$ cat src/rtl/binarize_sequencer.sv
// Two-pass frame sequencer: pass 1 feeds the histogram, waits for the threshold,
// pass 2 drives the output RAM. Optional read stall via `define BINSEQ_STALL_EN.
module binarize_sequencer #(
  parameter int ADDR_W     = 16,
  parameter int NUM_PIXELS = 65536
) (
  input  logic              clk,
  input  logic              rst,
  input  logic              start,
`ifdef BINSEQ_STALL_EN
  input  logic              stall,
`endif
  input  logic              thr_done,
  output logic [ADDR_W-1:0] rd_addr,
  output logic              rd_en,
  output logic              hist_valid,
  output logic              thr_start,
  output logic              enable,
  output logic              we,
  output logic [ADDR_W-1:0] wr_addr,
  output logic              busy,
  output logic              frame_done
);

  localparam logic [ADDR_W-1:0] LAST = ADDR_W'(NUM_PIXELS - 1);

  typedef enum logic [2:0] {
    IDLE, PASS1, DRAIN1, CALC, PASS2, DRAIN2, DONE
  } state_e;

  state_e            state_q, state_d;
  logic [ADDR_W-1:0] rd_addr_q, rd_addr_d;
  logic              rd_en_q, rd_en_d;
  logic              hist_valid_q, hist_valid_d;
  logic              thr_start_q, thr_start_d;
  logic              done_seen_q, done_seen_d;
  logic              enable_q, enable_d;
  logic              we_q, we_d;
  logic [ADDR_W-1:0] wr_addr_q, wr_addr_d;
  logic              busy_q, busy_d;
  logic              frame_done_q, frame_done_d;
  logic              stall_w;
  logic              last_issued;

`ifdef BINSEQ_STALL_EN
  assign stall_w = stall;
`else
  assign stall_w = 1'b0;
`endif

  // rd_addr_q doubles as the pixel counter: it always holds the last address issued.
  assign last_issued = rd_en_q && (rd_addr_q == LAST);

  always_comb begin
    state_d   = state_q;
    rd_addr_d = rd_addr_q;
    rd_en_d   = 1'b0;
    case (state_q)
      IDLE: begin
        if (start) begin
          state_d   = PASS1;
          rd_addr_d = '0;
          rd_en_d   = 1'b1;
        end
      end
      PASS1, PASS2: begin
        if (last_issued) begin
          state_d = (state_q == PASS1) ? DRAIN1 : DRAIN2;
        end else if (!stall_w) begin
          rd_en_d   = 1'b1;
          rd_addr_d = rd_addr_q + 1'b1;
        end
      end
      DRAIN1: state_d = CALC;
      CALC: begin
        if (done_seen_q) begin
          state_d   = PASS2;
          rd_addr_d = '0;
          rd_en_d   = 1'b1;
        end
      end
      DRAIN2:  state_d = DONE;
      DONE:    state_d = IDLE;
      default: state_d = IDLE;
    endcase

    // Data arrives one cycle after the read, so histogram/write strobes trail rd_en.
    hist_valid_d = rd_en_q && (state_q == PASS1);
    we_d         = rd_en_q && (state_q == PASS2);
    wr_addr_d    = rd_addr_q;
    thr_start_d  = (state_q == DRAIN1);
    done_seen_d  = (state_q == CALC) && thr_done;
    enable_d     = (state_d == PASS2) || (state_d == DRAIN2);
    busy_d       = (state_d != IDLE);
    frame_done_d = (state_d == DONE);
  end

  always_ff @(posedge clk) begin
    if (rst) begin
      state_q      <= IDLE;
      rd_addr_q    <= '0;
      rd_en_q      <= 1'b0;
      hist_valid_q <= 1'b0;
      thr_start_q  <= 1'b0;
      done_seen_q  <= 1'b0;
      enable_q     <= 1'b0;
      we_q         <= 1'b0;
      wr_addr_q    <= '0;
      busy_q       <= 1'b0;
      frame_done_q <= 1'b0;
    end else begin
      state_q      <= state_d;
      rd_addr_q    <= rd_addr_d;
      rd_en_q      <= rd_en_d;
      hist_valid_q <= hist_valid_d;
      thr_start_q  <= thr_start_d;
      done_seen_q  <= done_seen_d;
      enable_q     <= enable_d;
      we_q         <= we_d;
      wr_addr_q    <= wr_addr_d;
      busy_q       <= busy_d;
      frame_done_q <= frame_done_d;
    end
  end

  assign rd_addr    = rd_addr_q;
  assign rd_en      = rd_en_q;
  assign hist_valid = hist_valid_q;
  assign thr_start  = thr_start_q;
  assign enable     = enable_q;
  assign we         = we_q;
  assign wr_addr    = wr_addr_q;
  assign busy       = busy_q;
  assign frame_done = frame_done_q;

endmodule

$ cat config.mk
export PLATFORM = ihp-sg13g2
export DESIGN_NAME = binarize_sequencer
export DESIGN_NICKNAME = d
export VERILOG_FILES = /design/src/rtl/binarize_sequencer.sv
export SDC_FILE = /design/constraint.sdc
export NUM_CORES = 1
export LEC_CHECK = 0
export BUFFER_PORTS_ARGS = -buffer_cell sg13g2_buf_1
export CAP_MARGIN = 25
export CELL_PAD_IN_SITES_DETAIL_PLACEMENT = 1
export CELL_PAD_IN_SITES_GLOBAL_PLACEMENT = 1
export CORE_ASPECT_RATIO = 1.25
export CORE_MARGIN = 22
export CORE_UTILIZATION = 47
export DETAILED_ROUTE_END_ITERATION = 8
export GPL_TIMING_DRIVEN = 0
export HOLD_SLACK_MARGIN = 0.03
export PLACE_DENSITY = 0.95
export RECOVER_POWER = 100
export SYNTH_ARGS = -nofsm -noshare
export SYNTH_HDL_FRONTEND = slang
export SYNTH_SLANG_ARGS = --single-unit
export TNS_END_PERCENT = 50
$ cat constraint.sdc
create_clock -name clk -period 1.85 [get_ports clk]
set_input_delay 0.37 -clock clk [delete_from_list [all_inputs] [get_ports clk]]
set_output_delay 0.37 -clock clk [all_outputs]
set_load 0.05 [all_outputs]
==> results.json, run 1 <==
{
  "drv_cap": 0,
  "clk_latency_ns": 0.23,
  "layout_commonest_cell": "buf_1",
  "tightestPinTransition_ns": 0.342,
  "cp_max_fo": 8,
  "multiInputGateArea_um2": 1380,
  "routabilityCongestion": 0.494,
  "drt-initial-drc-count": 143,
  "finalWirelength_um": 7830,
  "maxSlewViolCount": 0,
  "avgSynthCellArea_um2": 18.0,
  "viasPerCell": 5.38,
  "fmax_mhz": 594,
  "rows": 25,
  "hold_buffers": 0,
  "initial_core_util": 0.494,
  "synth.area.top_cells": "dfrbpq_1 57%, nand3_1 4.2%, a21oi_1 4.0%",
  "fin_crit_sh": 0.910,
  "ioPinCount": 43,
  "syn_to_final_growth_pct": 22.9,
  "yosysTopAreaCell": "dfrbpq_1",
  "drive_gt1_frac": 0.0635,
  "p_leak_nw": 164,
  "netlist_area_um2": 3670,
  "crit_arrival_ns": 1.78,
  "die_h_um": 143,
  "clkTransAtPathRegs_ns": 0.04,
  "grt_max_degree": 9,
  "synth_warnings": 1,
  "cp.required_ns": 1.94,
  "relSlewSlack": 0.864,
  "synth.distinct_cells": 33,
  "nets": 316,
  "port_buffers": 41,
  "track_usage": 0.0622,
  "path_class": "reg -> reg",
  "grt_busiest_layer": "Metal2",
  "synthSimpleGateAreaFrac": 0.250,
  "fillers": 517,
  "final-setup-viol-count": 0,
  "cellPowerDensity_nw_per_um2": 388,
  "root_buffer": "buf_4",
  "hold_depth": 2,
  "die_area_um2": 17600,
  "layout_min_cycle_time_ns": 1.68,
  "place_hpwl_um": 6030,
  "fin_tns_setup_ns": 0,
  "drv_fanout": 0,
  "grt_pass1_wl_um": 11700,
  "htree_levels": 3,
  "dieWidth_um": 123,
  "tapCellCount": 0,
  "first_pass_iters": 4,
  "synth_compound_area_frac": 0.0923,
  "ys_seq_area_frac": 0.573,
  "grtUsagemetal3": 0.0862,
  "drcViolationCount": 0,
  "cp-start-kind": "flip-flop",
  "ir_worst_vdd_uv": 2370,
  "synth_comb_area_leader": "simple AND/OR/NAND/NOR gates",
  "use_metal4": 0,
  "synth_xor_area_frac": 0.0237,
  "utilization": 0.607,
  "clockBufferDepth": 2,
  "seqCellArea_um2": 2110,
  "cts_buffers": 9,
  "tritoncts": "done",
  "vias": 1694,
  "synth-seq-cells": 43,
  "hp-class": "in -> reg",
  "synth_top_area_frac": 0.573,
  "overflow": 0,
  "post_drt_wl_per_cell_um": 24.9,
  "hold_viol": 0,
  "synth.area.mux_share": 0.00988,
  "antenna_found_initial": 0,
  "grt_pass1_vias": 1709,
  "rr_worst_depth": 9,
  "syn_inst": 204,
  "end_kind": "flip-flop",
  "grtUsagemetal2": 0.176,
  "antennaDiodeCount": 0,
  "fin_worst_skew_ns": 0.00829,
  "core_area_um2": 7440,
  "grt_setup_unrepaired": "no",
  "mostFrequentLayoutCells": "61 x buf_1, 43 x dfrbpq_1, 43 x tiehi",
  "clock-sinks": 43,
  "ant_nets": 0,
  "outcome": "completed"
}
[layout make-up]
class,instances,area share
Multi-Input combinational cell,141,0.305
Clock buffer,9,0.0289
Timing Repair Buffer,55,0.0888
Tie cell,43,0.0691
Inverter,9,0.0108
Sequential cell,43,0.466
Clock inverter,5,0.00603
Buffer,10,0.0249
[routing by layer]
layer	routed length [µm]	vias to the layer above
Metal1	-	908
Metal3	3140	36
Metal2	4500	747
Metal5	13	-
Metal4	177	3
[synth_stat cells (all sizes together)]
master	n
tiehi	1
nor2b	15
nand2b	7
nand3	17
inv	9
xor2	2
buf	10
mux2	2
or2	1
nor3	6
and4	1
o21ai	8
dfrbpq	43
and3	3
a221oi	4
nand2	17
a21oi	17
nand3b	2
nor2	18
a21o	3
nor4	3
a22oi	1
and2	7
nand4	3
xnor2	4
[report_power, final]
part | internal, W | switching, W | total, W
clock | 0.000187 | 0.000210 | 0.000397
combinational | 0.0000245 | 0.0000647 | 0.0000892
sequential | 0.00126 | 0.00000290 | 0.00126
total | 0.00147 | 0.000278 | 0.00175
[path summary, 6_finish.rpt]
check | startpoint | to | slack [ns]
worst max-delay path | rd_addr[0]$_SDFFE_PP0P_ | rd_addr[0]$_SDFFE_PP0P_ | 0.17
worst min-delay path | rst | wr_addr[8]$_SDFF_PP0_ | 0.28
worst max register to register | rd_addr[0]$_SDFFE_PP0P_ | rd_addr[0]$_SDFFE_PP0P_ | 0.17
worst min register to register | rd_en$_SDFF_PP0_ | hist_valid$_SDFF_PP0_ | 0.32
[cell families (layout without fill, tap and decap cells)]
| family | Yosys count | count (layout) |
|---|---|---|
| AO/OA/AOI/OAI | 33 | 33 |
| XOR/XNOR | 6 | 6 |
| buffers and inverters | 19 | 88 |
| flip-flops | 43 | 43 |
| multiplexers | 2 | 2 |
| other | 1 | 43 |
| AND/OR/NAND/NOR | 100 | 100 |
[registers in the layout, indices dropped and copies added, names as in the netlist]
| register | cells |
|---|---|
| we | 1 |
| thr_start | 1 |
| hist_valid | 1 |
| state_q | 3 |
| frame_done | 1 |
| enable | 1 |
| wr_addr | 16 |
| rd_en | 1 |
| done_seen_q | 1 |
| busy | 1 |
| rd_addr | 16 |
[critical path: stages (launching register included)]
cell,delay [ns]
dfrbpq_1,0.19
buf_1,0.16
nand4_1,0.12
buf_2,0.12
nor4_2,0.24
nand2b_1,0.18
buf_8,0.10
buf_1,0.18
nand3_1,0.14
a21oi_1,0.12
[repair_timing]
| action | in CTS | in global routing |
|---|---|---|
| endpoints found under the setup margin | 1 | 7 |
| gates resized for setup | 0 | 0 |
| pin swaps | 1 | 2 |
| setup buffers | 0 | 4 |
[through the flow]
step	area, µm²	power [W]	setup slack [ns]	instances	hold slack, ns
2_1_floorplan	3980	0.00134	0.417	246	0.322
3_3_place_gp	4280	0.00136	0.322	287	0.295
3_5_place_dp	4350	0.00137	0.0102	297	0.306
4_1_cts	4510	0.00176	0.00345	311	0.280
5_1_grt	4520	0.00180	0.0253	315	0.264
6_report	4520	0.00175	0.167	315	0.284
Note: power is estimated with default switching activity, not from simulation.
==> run 2, diff against run 1 <==
Settings changed: SETUP_SLACK_MARGIN from default to 0.5.
==> results.json, run 2 (same netlist as run 1, synthesis figures left out) <==
{
  "hp-start": "rst",
  "internal_power_w": 0.00149,
  "clk_latency_ns": 0.23,
  "crit_start": "rd_addr[0]$_SDFFE_PP0P_",
  "mostFrequentLayoutCells": "65 x buf_1, 43 x tiehi, 41 x dfrbpq_1",
  "htree_levels": 3,
  "finalWirelength_um": 8240,
  "reg2reg_slack_ns": 0.39,
  "die_h_um": 143,
  "die_area_um2": 17600,
  "end_kind": "flip-flop",
  "cp.required_ns": 1.95,
  "wl_metal3_um": 3240,
  "swShare": 0.162,
  "r2r-start": "rd_addr[0]$_SDFFE_PP0P_",
  "grt_pass1_wl_um": 11500,
  "fin_worst_skew_ns": 0.0120,
  "instances_no_fill": 327,
  "pre_cts_ws_ns": 0.0595,
  "cp-start-kind": "flip-flop",
  "fin_tns_setup_ns": 0,
  "antennaDiodeCount": 0,
  "fmax_mhz": 683,
  "worst_slack_ns": 0.387,
  "layout_min_cycle_time_ns": 1.46,
  "drt-initial-drc-count": 99,
  "drive_gt1_frac": 0.0917,
  "overflow": 0,
  "port_buffers": 41,
  "cts_buffers": 9,
  "ir_worst_vdd_uv": 2940,
  "power_w": 0.00178,
  "dieWidth_um": 123,
  "fin_crit_sh": 0.791,
  "grt_pass1_vias": 1707,
  "post_drt_wl_per_cell_um": 25.2,
  "stdcell_area_um2": 4650,
  "placed_area_um2": 4360,
  "crit_slowest_cell": "dfrbpq_2",
  "root_buffer": "buf_4",
  "nets": 326,
  "hold_viol": 0,
  "final-setup-viol-count": 0,
  "p_leak_nw": 150,
  "place_hpwl_um": 5800,
  "clkTransAtPathRegs_ns": 0.05,
  "rows": 25,
  "crit_arrival_ns": 1.56,
  "metal2_length_um": 4670,
  "seq_power_share": 0.709,
  "tritoncts": "done",
  "ant_nets": 0,
  "viasPerCell": 5.43,
  "metal4_wirelength_um": 332,
  "vias": 1775,
  "grt_setup_unrepaired": "yes",
  "relSlewSlack": 0.909,
  "antenna_found_initial": 0,
  "drcViolationCount": 0,
  "pwr-share-comb": 0.057,
  "hp-class": "in -> reg",
  "outcome": "completed",
  "dp_cells": 297,
  "clockPowerShare": 0.234,
  "maxSlewViolCount": 0,
  "syn_to_final_growth_pct": 26.7,
  "path_class": "reg -> reg",
  "initial_core_util": 0.494,
  "critPathMaxStageDelay_ns": 0.19,
  "grt_max_degree": 9,
  "drv_fanout": 0,
  "routabilityCongestion": 0.502,
  "cellPowerDensity_nw_per_um2": 383,
  "clockBufferDepth": 2,
  "first_pass_iters": 4,
  "drv_cap": 0,
  "crit_path_frequent_cell": "buf_1",
  "tightestPinTransition_ns": 0.228,
  "ioPinCount": 43,
  "tapCellCount": 0,
  "path_cells": "buf_1, nand4_1, buf_1, nor4_1, nand2b_1, buf_1, nand2_2, buf_1, o21ai_1",
  "p_sw_w": 0.000289,
  "clock-sinks": 43,
  "layout_commonest_cell": "buf_1",
  "hold_buffers": 0,
  "cp_max_fo": 8,
  "track_usage": 0.0601,
  "core_area_um2": 7440
}
==> run 2: cell count changes in the layout (fill, tap and decap cells not counted), sizes merged <==
cell  change
buf      +12
==> run 2: stage by stage <==
stage / hold slack, ns / util
6_report: 0.274 / 0.626
5_1_grt: 0.262 / 0.626
4_1_cts: 0.270 / 0.618
3_5_place_dp: 0.272 / 0.587
3_3_place_gp: 0.295 / 0.577
2_1_floorplan: 0.322 / -
==> run 2: cell type report <==
class / count / area (µm²)
Fill cell: 546 / 2790
Sequential cell: 43 / 2110
Multi-Input combinational cell: 141 / 1370
Timing Repair Buffer: 65 / 513
Tie cell: 43 / 312
Clock buffer: 11 / 145
Buffer: 10 / 129
Inverter: 9 / 49.0
Clock inverter: 5 / 27.2
==> run 2: layer usage <==
metal,share of wire,GRT usage,vias up
Metal1,-,-,931
Metal2,0.57,0.168,807
Metal3,0.39,0.0850,37
Metal4,0.040,0,0
Metal5,0,0,-
==> run 2: worst paths after layout <==
| kind | to | depth (start not counted) |
|---|---|---|
| setup / recovery | rd_addr[2]$_SDFFE_PP0P_ | 9 |
| hold / removal | wr_addr[8]$_SDFF_PP0_ | 2 |
| setup reg to reg | rd_addr[2]$_SDFFE_PP0P_ | 9 |
| hold reg to reg | wr_addr[0]$_SDFF_PP0_ | 1 |
==> run 2: repair_timing <==
item | CTS | global route
gates cloned | 0 | 0
setup buffers | 7 | 7
resized for setup | 5 | 13
setup endpoints to repair | 19 | 25
pin swaps | 5 | 7
==> run 2: critical path, delay by kind of cell, from the launching register on <==
kind                   cells  cell delay [ns]
buffers and inverters      4             0.48
flip-flops                 1             0.19
AO/OA/AOI/OAI              1             0.08
AND/OR/NAND/NOR            4             0.58
==> run 2: power by group through the flow <==
stage	Sequential, W	Combinational, W	Clock (W)
3_3_place_gp	0.00128	0.0000791	0
4_1_cts	0.00127	0.0000927	0.000428
2_1_floorplan	0.00129	0.0000508	0
6_report	0.00127	0.000101	0.000418
3_5_place_dp	0.00128	0.0000881	0
5_1_grt	0.00126	0.000110	0.000458
==> run 3, diff against run 2 <==
Settings changed: CORE_UTILIZATION 47 to 44, PLACE_DENSITY 0.95 to 0.92.
Clock period 1.85 ns to 1.48 ns, I/O delays scaled along.
==> results.json, run 3 (same netlist as run 1, synthesis figures left out) <==
{
  "outcome": "completed",
  "clockBufferDepth": 2,
  "fmax_mhz": 696,
  "tightestPinTransition_ns": 0.274,
  "dieWidth_um": 126,
  "multiInputGateArea_um2": 1450,
  "cp_max_fo": 6,
  "fin_crit_sh": 0.971,
  "cp-start-kind": "flip-flop",
  "ant_nets": 0,
  "crit_family": "simple AND/OR/NAND/NOR gates",
  "antenna_found_initial": 0,
  "overflow": 0,
  "cp_num_buf_inv": 2,
  "htree_levels": 3,
  "path_class": "reg -> reg",
  "fillers": 562,
  "finalWirelength_um": 11400,
  "drive_gt1_frac": 0.170,
  "clkTransAtPathRegs_ns": 0.06,
  "hp-class": "in -> reg",
  "vias": 2120,
  "grt_pass1_vias": 2054,
  "first_pass_iters": 4,
  "track_usage": 0.0760,
  "cp.required_ns": 1.57,
  "die_area_um2": 18400,
  "mostFrequentLayoutCells": "88 x buf_1, 43 x tiehi, 32 x dfrbpq_1",
  "routabilityCongestion": 0.496,
  "placed_area_um2": 4380,
  "p_leak_nw": 162,
  "root_buffer": "buf_4",
  "clock-sinks": 43,
  "path_cells": "nand3_1, nor4_2, nand2b_2, buf_2, nand2_2, buf_1, a221oi_1",
  "viasPerCell": 5.92,
  "crit_slowest_cell": "dfrbpq_1",
  "drv_fanout": 0,
  "layout_min_cycle_time_ns": 1.44,
  "drt-initial-drc-count": 158,
  "hold_viol": 0,
  "drv_cap": 0,
  "utilization": 0.642,
  "die_h_um": 146,
  "antennaDiodeCount": 0,
  "post_drt_wl_per_cell_um": 31.9,
  "critPathMaxStageDelay_ns": 0.26,
  "clk_latency_ns": 0.24,
  "nets": 357,
  "place_hpwl_um": 5940,
  "core_area_um2": 8020,
  "drcViolationCount": 0,
  "hold_buffers": 0,
  "rows": 26,
  "cellPowerDensity_nw_per_um2": 449,
  "end_kind": "flip-flop",
  "grt_pass1_wl_um": 15000,
  "layout_commonest_cell": "buf_1",
  "final-setup-viol-count": 0,
  "tapCellCount": 0,
  "grt_max_degree": 9,
  "instances_no_fill": 358,
  "tritoncts": "done",
  "stdcell_area_um2": 5150,
  "ioPinCount": 43,
  "syn_to_final_growth_pct": 40.1,
  "crit_arrival_ns": 1.53,
  "port_buffers": 41,
  "seqCellArea_um2": 2130,
  "ir_worst_vdd_uv": 3320,
  "holdWs_ns": 0.197,
  "maxSlewViolCount": 0,
  "initial_core_util": 0.458,
  "relSlewSlack": 0.891,
  "cts_buffers": 9,
  "grt_setup_unrepaired": "yes",
  "dp_cells": 297,
  "fin_worst_skew_ns": 0.0162
}
[run 3: cell types whose count changed in the layout (fill, tap and decap cells not counted), sizes merged]
cell | before | now
buf | 86 | 117
[run 3: metal layers]
layer | track usage | routed length (µm)
Metal5 | 0 | 0
Metal4 | 0.00837 | 1060
Metal3 | 0.104 | 4350
Metal2 | 0.205 | 6020
[run 3: final timing paths]
path	endpoint	from	depth (start not counted)	slack, ns
worst max-delay path	rd_addr[15]$_SDFFE_PP0P_	rd_addr[8]$_SDFFE_PP0P_	7	0.04
worst min-delay path	wr_addr[6]$_SDFF_PP0_	rst	2	0.20
worst max register to register	rd_addr[15]$_SDFFE_PP0P_	rd_addr[8]$_SDFFE_PP0P_	7	0.04
worst min register to register	wr_addr[0]$_SDFF_PP0_	rd_addr[0]$_SDFFE_PP0P_	1	0.30
[run 3: worst register-to-register path, delay by kind of cell, from the launching register on]
kind / cells / stage delay (ns)
and+or+nand+nor: 4 / 0.68
DFF: 1 / 0.26
AOI/OAI and AO/OA: 1 / 0.15
buffers and inverters: 2 / 0.20
[run 3: where the power goes]
part | switching, W | internal (W) | total [W]
Combinational | 0.000108 | 0.0000701 | 0.000178
Sequential | 0.00000499 | 0.00158 | 0.00158
Clock | 0.000303 | 0.000249 | 0.000552
Total | 0.000415 | 0.00190 | 0.00231
[run 3: per-stage QoR]
step	TNS (ns)	total power [W]	setup slack, ns
2_1_floorplan	0	0.00168	0.201
3_3_place_gp	-0.0295	0.00171	-0.0241
3_5_place_dp	-2.57	0.00171	-0.276
4_1_cts	0	0.00228	0.218
5_1_grt	-0.0631	0.00238	-0.0538
6_report	0	0.00231	0.0434
[run 3: timing repair]
item / in CTS / in global routing
endpoints found under the hold margin: 0 / 0
setup buffers: 28 / 17
pin swaps: 24 / 9
endpoints found under the setup margin: 42 / 47
resized for setup: 35 / 14
[run 3: area by class of cell]
class                   instances  area share
multi-input cells             141       0.282
repair buffers                 96       0.174
clock buffers                  11      0.0282
flip-flops and latches         43       0.413
tie cells                      43      0.0606
clock inverters                 5     0.00529
plain buffers                  10      0.0268
inverters                       9     0.00951
